**src/rtl/pipe_pkg.sv**
```systemverilog
// Shared pipeline definitions: opcodes that reach the memory stage, the writeback bubble
// bundle, and the memory-stage FSM states.
package pipe_pkg;

  localparam logic [5:0]  OP_LOAD    = 6'b010000;
  localparam logic [5:0]  OP_STORE   = 6'b010001;
  localparam logic [63:0] NOP_BUNDLE = {3'b111, 29'b0, 3'b111, 29'b0};

  typedef enum logic {IDLE, WAIT} mem_state_t;

endpackage

```
**src/rtl/mem_lat_counter.sv**
```systemverilog
// Load/decrement counter timing the RAM read; o_last marks the cycle read data is valid.
// Latency: loaded value visible the cycle after i_load; no backpressure, free-running down to zero.
module mem_lat_counter #(
  parameter int CNT_W = 4
) (
  input  logic             i_clk,
  input  logic             i_rstn,
  input  logic             i_load,
  input  logic [CNT_W-1:0] i_load_val,
  output logic             o_last
);

  logic [CNT_W-1:0] r_cnt;

  always_ff @(posedge i_clk or negedge i_rstn) begin
    if (!i_rstn) begin
      r_cnt <= '0;
    end else if (i_load) begin
      r_cnt <= i_load_val;
    end else if (r_cnt != '0) begin
      r_cnt <= r_cnt - CNT_W'(1);
    end
  end

  assign o_last = (r_cnt == CNT_W'(1));

endmodule

```
**src/rtl/mem_stage.sv**
```systemverilog
// Memory stage: upper-lane load/store against a fixed-latency RAM, both lanes registered to writeback.
// Latency 1 cycle for ALU/store, MEM_LAT+1 for loads; mem_stall holds execute while a load is outstanding.
module mem_stage
  import pipe_pkg::*;
#(
  parameter int ADDR_W  = 16,
  parameter int MEM_LAT = 1
) (
  input  logic              clk,
  input  logic              rstn,
  input  logic              ex_to_mem_ready,
  input  logic [63:0]       inst,
  input  logic [31:0]       u_tdata,
  input  logic [31:0]       l_tdata,
  input  logic [31:0]       u_sdata,
  input  logic [4:0]        u_rt,
  input  logic [4:0]        l_rt,
  input  logic              u_rt_flag,
  input  logic              l_rt_flag,
  output logic              mem_stall,
  output logic              mem_re,
  output logic              mem_we,
  output logic [ADDR_W-1:0] mem_addr,
  output logic [31:0]       mem_wdata,
  input  logic [31:0]       mem_rdata,
  output logic [63:0]       inst_to_wb,
  output logic [31:0]       u_wdata,
  output logic [31:0]       l_wdata,
  output logic [4:0]        u_rt_to_wb,
  output logic [4:0]        l_rt_to_wb,
  output logic              u_rt_flag_to_wb,
  output logic              l_rt_flag_to_wb
);

  mem_state_t  r_state;
  logic [63:0] r_hold_inst;
  logic [31:0] r_hold_l_data;
  logic [4:0]  r_hold_u_rt, r_hold_l_rt;
  logic        r_hold_u_flag, r_hold_l_flag;
  logic [63:0] r_inst_wb;
  logic [31:0] r_u_wdata, r_l_wdata;
  logic [4:0]  r_u_rt, r_l_rt;
  logic        r_u_flag, r_l_flag;

  logic w_idle, w_ld_issue, w_last, w_unused;

  // Strobes are qualified by rstn so nothing reaches the RAM or execute while held in reset.
  assign w_idle     = (r_state == IDLE);
  assign w_ld_issue = rstn & w_idle & ex_to_mem_ready;
  assign mem_re     = w_ld_issue;
  assign mem_we     = rstn & w_idle & ~ex_to_mem_ready & (inst[63:58] == OP_STORE);
  assign mem_stall  = w_ld_issue | (rstn & ~w_idle & ~w_last);
  assign mem_addr   = u_tdata[ADDR_W-1:0];
  assign mem_wdata  = u_sdata;
  assign w_unused   = &{1'b0, u_tdata[31:ADDR_W]};

  mem_lat_counter #(.CNT_W(4)) u_lat_cnt (
    .i_clk      (clk),
    .i_rstn     (rstn),
    .i_load     (w_ld_issue),
    .i_load_val (4'(MEM_LAT)),
    .o_last     (w_last)
  );

  always_ff @(posedge clk or negedge rstn) begin
    if (!rstn) begin
      r_state       <= IDLE;
      r_hold_inst   <= NOP_BUNDLE;
      r_hold_l_data <= '0;
      r_hold_u_rt   <= '0;
      r_hold_l_rt   <= '0;
      r_hold_u_flag <= 1'b0;
      r_hold_l_flag <= 1'b0;
      r_inst_wb     <= NOP_BUNDLE;
      r_u_wdata     <= '0;
      r_l_wdata     <= '0;
      r_u_rt        <= '0;
      r_l_rt        <= '0;
      r_u_flag      <= 1'b0;
      r_l_flag      <= 1'b0;
    end else begin
      case (r_state)
        IDLE: begin
          if (ex_to_mem_ready) begin
            r_state       <= WAIT;
            r_hold_inst   <= inst;
            r_hold_l_data <= l_tdata;
            r_hold_u_rt   <= u_rt;
            r_hold_l_rt   <= l_rt;
            r_hold_u_flag <= u_rt_flag;
            r_hold_l_flag <= l_rt_flag;
            r_inst_wb     <= NOP_BUNDLE;
            r_u_wdata     <= '0;
            r_l_wdata     <= '0;
            r_u_rt        <= '0;
            r_l_rt        <= '0;
            r_u_flag      <= 1'b0;
            r_l_flag      <= 1'b0;
          end else begin
            r_inst_wb <= inst;
            r_u_wdata <= u_tdata;
            r_l_wdata <= l_tdata;
            r_u_rt    <= u_rt;
            r_l_rt    <= l_rt;
            r_u_flag  <= u_rt_flag;
            r_l_flag  <= l_rt_flag;
          end
        end
        WAIT: begin
          // Execute only feeds bubbles here, so the input bundle is never looked at.
          if (w_last) begin
            r_state   <= IDLE;
            r_inst_wb <= r_hold_inst;
            r_u_wdata <= mem_rdata;
            r_l_wdata <= r_hold_l_data;
            r_u_rt    <= r_hold_u_rt;
            r_l_rt    <= r_hold_l_rt;
            r_u_flag  <= r_hold_u_flag;
            r_l_flag  <= r_hold_l_flag;
          end else begin
            r_inst_wb <= NOP_BUNDLE;
            r_u_wdata <= '0;
            r_l_wdata <= '0;
            r_u_rt    <= '0;
            r_l_rt    <= '0;
            r_u_flag  <= 1'b0;
            r_l_flag  <= 1'b0;
          end
        end
        default: r_state <= IDLE;
      endcase
    end
  end

  assign inst_to_wb      = r_inst_wb;
  assign u_wdata         = r_u_wdata;
  assign l_wdata         = r_l_wdata;
  assign u_rt_to_wb      = r_u_rt;
  assign l_rt_to_wb      = r_l_rt;
  assign u_rt_flag_to_wb = r_u_flag;
  assign l_rt_flag_to_wb = r_l_flag;

endmodule
```
**config.mk**
```make
export PLATFORM = asap7
export DESIGN_NAME = mem_stage
export DESIGN_NICKNAME = d
export VERILOG_FILES = /design/src/rtl/pipe_pkg.sv /design/src/rtl/mem_lat_counter.sv /design/src/rtl/mem_stage.sv
export SDC_FILE = /design/constraint.sdc
export NUM_CORES = 1
export LEC_CHECK = 0
export CORE_ASPECT_RATIO = 0.6
export CORE_MARGIN = 3
export CORE_UTILIZATION = 55
export CORNER = BC
export DETAILED_ROUTE_END_ITERATION = 8
export DONT_BUFFER_PORTS = 1
export HOLD_SLACK_MARGIN = 8.0
export PLACE_DENSITY = 0.76
export SETUP_SLACK_MARGIN = 15.0
export SLEW_MARGIN = 20
export SYNTH_ARGS = -nofsm -noshare
export SYNTH_HDL_FRONTEND = slang
export SYNTH_HIERARCHICAL = 1
export SYNTH_MINIMUM_KEEP_SIZE = 0
export SYNTH_SLANG_ARGS = --single-unit
```
**constraint.sdc**
```tcl
# times in ps, capacitances in fF
create_clock -name clk -period 190 [get_ports clk]
set_input_delay 38 -clock clk [delete_from_list [all_inputs] [get_ports clk]]
set_output_delay 38 -clock clk [all_outputs]
set_load 10 [all_outputs]
```
Yosys cells after proc, flatten, opt, wreduce, memory -nomap -nowiden

Cells that the tools add are included.
W data, S select, Z words.

Multipliers: 0
Equality and inequality tests: 2
Divide/modulo/power cells: 0
Bitwise logic cells: 10
Add/sub/neg operators: 1
Shift-type cells: 0
Reductions and logical operators: 3
Muxes and demuxes: 26
Magnitude comparators: 0

Operator list:

| cell                  | number |
|---|---|
| $mux W32              | 4 |
| $mux W64              | 2 |
| $pmux W32 S2          | 2 |
| $pmux W64 S2          | 1 |
| $mux W5               | 4 |
| $pmux W5 S2           | 2 |
| $mux W4               | 2 |
| $and A1 B1 Y1         | 6 |
| $eq A6 B5 Y1 const B  | 1 |
| $mux W1               | 6 |
| $pmux W1 S2           | 3 |
| $eq A4 B1 Y1 const B  | 1 |
| $reduce_bool A4 Y1    | 1 |
| $sub A4 B1 Y4 const B | 1 |
| $not A1 Y1            | 3 |
| $reduce_and A2 Y1     | 1 |
| $reduce_bool A2 Y1    | 1 |
| $or A1 B1 Y1          | 1 |

Bits in latches: 0
Memory bits (read-only): 0
Word-level logic and storage cells: 57
Memories: 0
Register bits: 253
Bits in writable memories: 0
Output and inout bits: 191
Input port bits: 207

Longest topological paths before layout

Gate-level depths: netlist (run 1).

Word-level depth: 4
Gate-level depth with buffers: 7
Gate-level depth less buffers: 4

By module

Netlist (run 1), hierarchy kept.

Modules (own cells, without submodules):

| module          | area each (um2) | cells each | instances |
|---|---|---|---|
| mem_stage       | 152.682         | 997        | 1 |
| mem_lat_counter | 3.149           | 22         | 1 |

Worst setup path after synthesis (run 1)

Ideal clock, no wire load.

Path kind: register to register
From: register r_state
To: register u_lat_cnt.r_cnt[2]
Setup time: 14.9 ps
Buffers on the path: 3
Arrival: 209.1 ps
Slack: -34.1 ps
Required time: 175.1 ps
Stages on the path, launching flop included: 8
Path through: DFFASRHQNx1 BUFx6f BUFx2 BUFx2 AND3x1 INVx3 AND5x1 AO221x2

Word-level cells in the longest chain between the ends: 4
Elaborated cells between the ends (all ways): 5
Classes of those cells: 1 x mux; 3 x bitwise; 1 x reduce/logical

RTL lines:

| item                                          | line                  | source |
|---|---|---|
| start: declaration                            | mem_stage.sv:35       | `mem_state_t r_state;` |
| start signal: assignment                      | mem_stage.sv:67       | `r_state <= IDLE;` |
| start signal: assignment                      | mem_stage.sv:85       | `r_state <= WAIT;` |
| start signal: assignment                      | mem_stage.sv:112      | `r_state <= IDLE;` |
| $not A1 Y1 (no line) (*)                      | -                     |  |
| $and A1 B1 Y1 (*) (2 in a row)                | mem_stage.sv:49       | `assign w_ld_issue = rstn & w_idle & ex_to_mem_ready;` |
| via mem_re                                    | mem_stage.sv:21       | `output logic mem_re,` |
| $mux W4 or $reduce_bool A2 Y1 (tied branches) | -                     |  |
| end signal: assignment                        | mem_lat_counter.sv:19 | `r_cnt <= i_load_val;` |
| end signal: assignment                        | mem_lat_counter.sv:21 | `r_cnt <= r_cnt - CNT_W'(1);` |
| end: declaration                              | mem_lat_counter.sv:13 | `logic [CNT_W-1:0] r_cnt;` |

Mark *: on every way through the listed nets, which the timed path passes. The rest lies on a longest branch.
A chain may end at the register's enable or synchronous reset.

Final worst setup path (run 1)

From: register u_lat_cnt.r_cnt[0]
To: output mem_stall

Word-level cells in the longest chain between the ends: 4

RTL lines:

| item             | line                  | source |
|---|---|---|
| $eq A4 B1 Y1     | mem_lat_counter.sv:25 | `assign o_last = (r_cnt == CNT_W'(1));` |
| via w_last       | mem_stage.sv:45       | `logic w_idle, w_ld_issue, w_last, w_unused;` |
| $not A1 Y1       | mem_stage.sv:52       | `assign mem_stall = w_ld_issue \| (rstn & ~w_idle & ~w_last);` |
| $and A1 B1 Y1    | mem_stage.sv:52       |  |
| $or A1 B1 Y1     | mem_stage.sv:52       |  |
| end: declaration | mem_stage.sv:20       | `output logic mem_stall,` |

The timed path passes the listed nets, and every way through them passes these cells.

==> flow_metrics.tcl, run 1 <==
set metrics [dict create \
    clkSinkCount 253 \
    yosysMostFrequentCell "DFFASRHQNx1" \
    hold_class "input pin to flop" \
    globalplace.congestion 0.548 \
    fmax_mhz 4300 \
    relSlewSlack 0.316 \
    cp-start-kind "flop" \
    synthCells 1019 \
    slowest_delay_ps 44 \
    worstPathRequired_ps 152 \
    dr_wl_m4_um 1120 \
    hold_viol 0 \
    wl_per_cell_um 3.08 \
    period_share 1.22 \
    root_buffer "BUFx8" \
    yosysUniqueCellTypes 26 \
    setup_viol 147 \
    synth.area.top_cells "DFFASRHQNx1, AO32x1, INVx1" \
    drt-pass1-iter-count 4 \
    clk_pin_slew_ps 21 \
    min-delay-start "inst[56]" \
    numPortBuffers 0 \
    drtIter0Drc 626 \
    coreArea_um2 275 \
    worst-path-buf-inv 2 \
    ys_top_cells_by_count "DFFASRHQNx1, INVx1, AO32x1, AO21x1, BUFx2" \
    cts_buffer_depth 3 \
    die_h_um 19.0 \
    r2r_start "u_lat_cnt/r_cnt[0]$_DFFE_PN0P_" \
    overflow 0 \
    initial_core_util 0.567 \
    drt-total-wl_um 5760 \
    num_rows 47 \
    post_dp_cell_area_um2 162 \
    synth_top_area_cell "DFFASRHQNx1" \
    dp_slack_ps -44.2 \
    m2_length_um 1450 \
    cts_max_level 1 \
    drt-vias-per-instance 7.69 \
    worstSetupPathType "flop to output port" \
    final_cell_area_um2 218 \
    die_x_um 27.7 \
    grt_pass1_vias 10227 \
    cts_tree "done" \
    io_pins 398 \
    yosys_warnings 33 \
    clk_latency_ps 62 \
    synth_top_area_share 0.615 \
    rsz0062_at_grt "yes" \
    power_density_mw_per_mm2 39800 \
    max_cap_violations 0 \
    synthToLayoutAreaGrowth_pct 39.8 \
    synthXorXnorAreaFrac 0 \
    synth_compound_area_frac 0.172 \
    seq_area_frac_synth 0.615 \
    drive_gt1_frac 0.436 \
    crit_path_start "u_lat_cnt/r_cnt[0]$_DFFE_PN0P_" \
    worst_path_max_delay_cell "DFFASRHQNx1" \
    crit_family "simple AND/OR/NAND/NOR gates" \
    grt_pass1_wl_um 6200 \
    ant_nets 0 \
    finClkSkew_ps 7.46 \
    cts_buffers 13 \
    synth-async-reset-ratio 1.00 \
    worstPathCellList "INVx1 -> AND4x1 -> AND2x4 -> NOR3x2 -> BUFx6f" \
    finalMaxSlewViolations 0 \
    arrival_ps 195 \
    worstMarginPinSlew_ps 219 \
    synth_comb_area_leader "compound AO/OA/AOI/OAI gates" \
    synth_seq_cells 253 \
    p_leak_nw 100 \
    antennaDiodeCount 0 \
    dp_hpwl_um 2720 \
    grt_usage 0.0921 \
    syn_area_um2 156 \
    syn_area_per_cell_um2 0.153 \
    violations "negative setup slack" \
    fin_ws_ps -42.6 \
    grt_start_max_net_pins 257 \
    die_area_um2 528 \
    vias 14367 \
    synth_fa_ha_area_frac 0 \
    fin_crit_ps 233 \
    peakVddDrop_uv 24600 \
    path_max_fanout 2 \
    synth_ff_type "DFFASRHQNx1" \
    drc 0 \
    cp-end-kind "output port" \
    status "complete, but fails checks" \
    dr_wl_m3_um 2700 \
    nets 1975 \
    synth-simple-area-share 0.0719 \
]
[worst paths after layout]
kind / slack (ps) / to / cells after the start
min: 8 / r_hold_inst[56]$_DFFE_PN0P_ / 4
min reg2reg: 38 / inst_to_wb[1]$_DFF_PN0_ / 2
max: -43 / mem_stall / 5
min in group asynchronous: 12 / u_wdata[10]$_DFF_PN0_ / 2
max reg2reg: -24 / l_wdata[31]$_DFF_PN0_ / 9
max in group asynchronous: 78 / inst_to_wb[62]$_DFF_PN1_ / 2
[sequential cells by signal, indices dropped and copies added (netlist names), 4 cells and up]
name and flops:
r_hold_l_data 32, u_wdata 32, r_hold_u_rt 5, r_hold_l_rt 5
inst_to_wb 64, l_rt_to_wb 5, r_hold_inst 64, l_wdata 32
u_rt_to_wb 5, u_lat_cnt/r_cnt 4
[routing by layer]
metal  track usage  share of wire
M7               0              0
M5          0.0434          0.082
M2           0.187           0.25
M6         0.00160        0.00087
M3           0.178           0.47
M4          0.0437           0.19
[logic make-up (layout without fill, tap and decap cells)]
| logic type | after synthesis | in the layout |
|---|---|---|
| compound gates | 256 | 256 |
| buf+inv | 382 | 883 |
| flops | 253 | 253 |
| other cells | 3 | 257 |
| simple gates | 125 | 125 |
[placed cells by master, fill, tap and decap left out, drive strengths merged]
cell,instances
AND4,1
OR3,1
OA211,2
AND3,102
AOI22,6
INV,255
BUF,628
OA21,4
TIELO,3
AO21,109
OR2,2
AND2,3
NOR3,1
AO221,1
TIEHI,254
AND5,2
AO32,134
NAND2,4
DFFASRHQN,253
NOR2,9
[power breakdown]
part | switching, mW | internal [mW]
registers | 0.373 | 2.86
clock network | 0.666 | 0.677
logic | 2.73 | 1.37
[stage by stage]
stage | hold WS, ps | power (mW) | TNS [ps] | std cells | utilization
after floorplan | 12.2 | 6.26 | -3.84 | 1273 | -
after global placement | 33.3 | 6.33 | -168 | 1258 | 0.591
after detailed placement | 33.3 | 6.36 | -215 | 1258 | 0.591
after CTS | -31.8 | 7.98 | -289 | 1545 | 0.688
after global routing | 8.32 | 8.83 | -2534 | 1868 | 0.793
final | 8.38 | 8.67 | -1941 | 1868 | 0.793
[layout make-up]
| cell class | count | area [um2] |
|---|---|---|
| clock inverters | 1 | 0.0875 |
| fillers | 907 | 57.0 |
| flip-flops and latches | 253 | 95.9 |
| multi-input cells | 381 | 38.6 |
| tie cells | 257 | 11.2 |
| well taps | 94 | 2.74 |
| clock buffers | 20 | 4.67 |
| repair buffers | 608 | 51.5 |
| inverters | 254 | 13.0 |
[timing repair]
item | 4_1_cts | 5_1_grt
hold endpoints to repair | 489 | 358
setup buffers | 7 | 20
gates cloned | 0 | 15
pin swaps | 1 | 55
endpoints found under the setup margin | 201 | 235
hold buffers | 259 | 286
[tightest hold or removal path, delay by kind of cell]
| family | cells | cell delay (ps) |
|---|---|---|
| AO/OA/AOI/OAI | 1 | 13 |
| buffers and inverters | 2 | 23 |
| AND/OR/NAND/NOR | 1 | 12 |
(Power assumes the default switching activity.)
==> run 2, diff against run 1 <==
BUFFER_PORTS_ARGS = -buffer_cell BUFx4_ASAP7_75t_R   (was unset)
CORE_UTILIZATION = 47   (was 55)
DONT_BUFFER_PORTS = unset   (was 1)
PLACE_DENSITY = 0.78   (was 0.76)
==> run 2 against run 1 <==
  * The flow still finishes with violations (negative setup slack)
  * Critical path type unchanged
  * Highest routed layer unchanged
  * Register-to-register slack gained 12 ps
  * Sequential power shrank 3%
  * Largest cell class unchanged
  * Sequential share of layout area shrank 2.8 points
  * Hold slack gained 0.19 ps
  * Critical path depth is the same
  * Power grew 5.8%
==> flow_metrics.tcl, run 2 (synthesis results as in run 1) <==
set metrics [dict create \
    cts_tree "done" \
    seq_area_um2 95.9 \
    p_switching_mw 3.74 \
    cts_buffers 14 \
    cp-start-kind "flop" \
    fmax_mhz 4340 \
    mostFrequentLayoutCell "BUFx2" \
    status "complete, but fails checks" \
    p_int_mw 5.42 \
    setup_viol 64 \
    period_share 1.21 \
    cts_max_level 1 \
    cts_buffer_depth 3 \
    fin_ws_ps -40.6 \
    nets 2083 \
    relSlewSlack 0.416 \
    cp-end-kind "output port" \
    coreArea_um2 323 \
    arrival_ps 193 \
    clk_pin_slew_ps 15 \
    numPortBuffers 333 \
    synthToLayoutAreaGrowth_pct 49.1 \
    num_rows 51 \
    ant_nets 0 \
    die_x_um 29.5 \
    worstMarginPinSlew_ps 187 \
    p_leak_nw 115 \
    hold_class "input pin to async pin" \
    initial_core_util 0.483 \
    final_cells 1986 \
    grt_start_max_net_pins 86 \
    dp_cells 1609 \
    fin_crit_ps 231 \
    rsz0062_at_grt "yes" \
    final_core_util 0.720 \
    io_pins 398 \
    finalMaxSlewViolations 0 \
    max_cap_violations 0 \
    path_max_fanout 2 \
    grt_pass1_vias 12698 \
    pwr-share-comb 0.490 \
    worstPathRequired_ps 152 \
    die_area_um2 593 \
    violations "negative setup slack" \
    dp_hpwl_um 3280 \
    power_density_mw_per_mm2 39400 \
    wl_per_cell_um 2.57 \
    worstSetupPathType "flop to output port" \
    globalplace.congestion 0.550 \
    drtIter0Drc 410 \
    r2r_cells 6 \
    clk_latency_ps 65 \
    die_h_um 20.1 \
    drt-pass1-iter-count 4 \
    final_cell_mix "BUFx2, TIEHIx1, DFFASRHQNx1" \
    swShare 0.408 \
    drt-total-wl_um 5100 \
    crit_path_start "u_lat_cnt/r_cnt[0]$_DFFE_PN0P_" \
    multi_input_area_um2 38.5 \
    grt_pass1_wl_um 7390 \
    peakVddDrop_uv 12700 \
    pwr-share-clk 0.169 \
    r2r_start "u_lat_cnt/r_cnt[0]$_DFFE_PN0P_" \
    pwr-share-seq 0.341 \
    drive_gt1_frac 0.402 \
    drc 0 \
    hold_viol 0 \
    clkSinkCount 253 \
    fillers 1332 \
    antennaDiodeCount 0 \
    grt_usage 0.0978 \
    drt-vias-per-instance 6.88 \
    finClkSkew_ps 5.73 \
    overflow 0 \
    root_buffer "BUFx8" \
    vias 13667 \
]
## run 2: cell types whose count changed in the layout (fill, tap and decap cells not counted), moves of 2 or more
cell,previous run,this run
BUFx12f,19,7
INVx2,125,1
BUFx4f,2,122
BUFx4,0,198
BUFx3,25,27
INVx1,126,251
BUFx2,547,342
BUFx24,4,0
BUFx6f,11,21
BUFx12,2,4
## run 2: through the flow
step	setup slack [ps]	total power, mW	setup TNS (ps)	hold slack [ps]	cell area (um2)
floorplan	-3.84	6.26	-3.84	12.2	167
global placement	9.71	7.20	0	42.0	197
detailed placement	8.19	7.24	0	42.4	197
CTS	-44.2	9.12	-166	8.01	230
global route	-49.6	9.39	-907	7.98	232
finish	-40.6	9.17	-466	8.57	232
## run 2: area by class of cell
cell class,count,share of cell area
clock inverters,1,0.00163
repair buffers,715,0.286
flip-flops and latches,253,0.413
tie cells,257,0.0484
inverters,254,0.0481
clock buffers,23,0.0245
well taps,102,0.0128
multi-input cells,381,0.166
## run 2: power groups by stage
stage               Combinational (mW)  Clock, mW  Sequential [mW]
CTS                               4.44       1.56             3.12
global route                      4.63       1.61             3.15
detailed placement                4.08          0             3.16
floorplan                         3.13          0             3.13
finish                            4.49       1.55             3.13
global placement                  4.05          0             3.15
## run 2: critical path, stage by stage (launching register included)
cell         delay [ps]
DFFASRHQNx1          43
INVx1                11
AND4x1               27
AND2x4               17
NOR3x2                9
BUFx6f               18
## run 2: what timing repair did
item | 4_1_cts | 5_1_grt
gates resized for setup | 166 | 7
setup buffers | 6 | 6
hold buffers | 319 | 20
gates cloned | 2 | 0
hold endpoints to repair | 281 | 27
pin swaps | 10 | 5
setup endpoints to repair | 232 | 374
## run 2: worst paths after layout
check	endpoint	slack [ps]
min	r_state$_DFF_PN0_	9
min reg2reg	inst_to_wb[61]$_DFF_PN1_	38
max in group asynchronous	inst_to_wb[29]$_DFF_PN1_	81
max reg2reg	inst_to_wb[22]$_DFF_PN0_	-12
max	mem_stall	-41
min in group clk	inst_to_wb[60]$_DFF_PN0_	11
## run 2: routing by layer
layer  wire, um  vias up  GRT usage
M4          743      304     0.0407
M6            9        0    0.00224
M1            -     4780          -
M5          456       44     0.0473
M7            0        -          0
M2         1390     7214      0.190
M3         2500     1325      0.200
==> run 3, diff against run 2 <==
MAX_ROUTING_LAYER = M5   (was unset)
==> run 3 against run 2 <==
  * First-iteration DRC count rose by 9.5%
  * Combinational power rose by 17%
  * Flip-flop and latch count did not move
  * Register-to-register slack got worse by 12 ps
  * Die area did not move
  * Critical path type unchanged
  * Routed wire length rose by 9.9%
  * The run still ends with negative setup slack unresolved
  * Clock skew rose by 0.093 ps
==> flow_metrics.tcl, run 3 (synthesis results as in run 1) <==
set metrics [dict create \
    cts_buffer_depth 3 \
    p_leak_nw 133 \
    mostFrequentLayoutCell "BUFx2" \
    coreArea_um2 323 \
    globalplace.congestion 0.597 \
    drive_gt1_frac 0.417 \
    grt_usage 0.128 \
    power_density_mw_per_mm2 40400 \
    numPortBuffers 333 \
    dp_slack_ps 6.90 \
    rsz0062_at_grt "yes" \
    cts_max_level 1 \
    worstPathRequired_ps 152 \
    fin_crit_ps 231 \
    final_cell_area_um2 245 \
    vias 14266 \
    finalMaxSlewViolations 0 \
    cts_buffers 14 \
    drtIter0Drc 449 \
    finClkSkew_ps 5.82 \
    fmax_mhz 4320 \
    grt_pass1_vias 12420 \
    setup_viol 143 \
    drt-total-wl_um 5610 \
    hold_class "input pin to flop" \
    drc 0 \
    worstSetupPathType "flop to output port" \
    max_cap_violations 0 \
    path_max_fanout 2 \
    dp_hpwl_um 3270 \
    overflow 0 \
    fillers 1266 \
    antennaDiodeCount 0 \
    final_cell_mix "BUFx2, TIEHIx1, DFFASRHQNx1" \
    die_h_um 20.1 \
    arrival_ps 193 \
    dr_wl_m3_um 2770 \
    cts_tree "done" \
    multi_input_area_um2 38.5 \
    rrSetupSlack_ps -24 \
    m2_length_um 1630 \
    dr_wl_m4_um 824 \
    wl_per_cell_um 2.76 \
    grt_pass1_wl_um 7440 \
    ant_nets 0 \
    synthToLayoutAreaGrowth_pct 57.2 \
    seq_area_um2 95.9 \
    worstMarginPinSlew_ps 215 \
    clk_latency_ps 63 \
    cp-start-kind "flop" \
    num_rows 51 \
    initial_core_util 0.483 \
    fin_ws_ps -41.3 \
    relSlewSlack 0.328 \
    die_x_um 29.5 \
    hold_viol 0 \
    clk_pin_slew_ps 16 \
    nets 2132 \
    period_share 1.22 \
    clkSinkCount 253 \
    finalPower_mw 9.90 \
    cp-end-kind "output port" \
    violations "negative setup slack" \
    post_dp_cell_area_um2 197 \
    peakVddDrop_uv 13100 \
    root_buffer "BUFx8" \
    drt-pass1-iter-count 8 \
    status "complete, but fails checks" \
    io_pins 398 \
    drt-vias-per-instance 7.01 \
    grt_start_max_net_pins 90 \
    die_area_um2 593 \
]
## run 3: changes by cell type in the layout (fill, tap and decap cells not counted), moves of 3 or more
| cell | delta |
|---|---|
| BUFx4 | -9 |
| BUFx4f | -85 |
| BUFx16f | +3 |
| BUFx12f | +20 |
| BUFx12 | -3 |
| BUFx8 | +4 |
| BUFx6f | +111 |
## run 3: timing repair
item / CTS / global route
pin swaps: 3 / 86
cloned: 1 / 22
setup buffers: 9 / 28
gates resized for setup: 169 / 203
hold endpoints to repair: 296 / 23
endpoints found under the setup margin: 240 / 345
hold buffers: 324 / 19
## run 3: routing by layer
metal | share of wire | track usage | vias up
M7 | 0 | - | -
M6 | 0 | - | 0
M5 | 0.069 | 0.0384 | 0
M4 | 0.15 | 0.0340 | 344
M3 | 0.49 | 0.208 | 1526
M2 | 0.29 | 0.199 | 7517
M1 | - | - | 4879
## run 3: layout make-up
type / instances / area share
clock buffer: 21 / 0.0220
clock inverter: 3 / 0.00202
inverter: 254 / 0.0456
multi-input combinational: 382 / 0.157
sequential: 253 / 0.391
tap: 102 / 0.0121
tie: 257 / 0.0459
timing repair buffer: 763 / 0.324
## run 3: final timing paths
kind,cells past startpoint,endpoint,startpoint
setup reg to reg,9,u_wdata[8]$_DFF_PN0_,u_lat_cnt/r_cnt[0]$_DFFE_PN0P_
max in group asynchronous,4,r_hold_inst[61]$_DFFE_PN1P_,rstn
setup / recovery,5,mem_stall,u_lat_cnt/r_cnt[0]$_DFFE_PN0P_
hold reg to reg,2,l_wdata[24]$_DFF_PN0_,r_hold_l_data[24]$_DFFE_PN0P_
min in group asynchronous,4,l_wdata[26]$_DFF_PN0_,rstn
hold / removal,3,inst_to_wb[8]$_DFF_PN0_,inst[8]
## run 3: worst max-delay path, stage by stage (launching register included)
cell	delay [ps]
DFFASRHQNx1	44
INVx1	12
AND4x1	27
AND2x4	17
NOR3x2	9
BUFx6f	17
## run 3: where the power goes
group | internal [mW] | total (mW) | switching [mW]
clock | 0.796 | 1.51 | 0.717
combinational | 2.30 | 5.26 | 2.96
sequential | 2.86 | 3.13 | 0.270
## run 3: through the flow
step	setup TNS [ps]	hold slack, ps	instances	util
floorplan	-3.84	12.2	1273	-
global placement	0	41.6	1608	0.611
detailed placement	0	41.7	1608	0.611
CTS	-111	8.02	1966	0.715
global route	-2706	8.20	2035	0.759
finish	-1841	9.89	2035	0.759
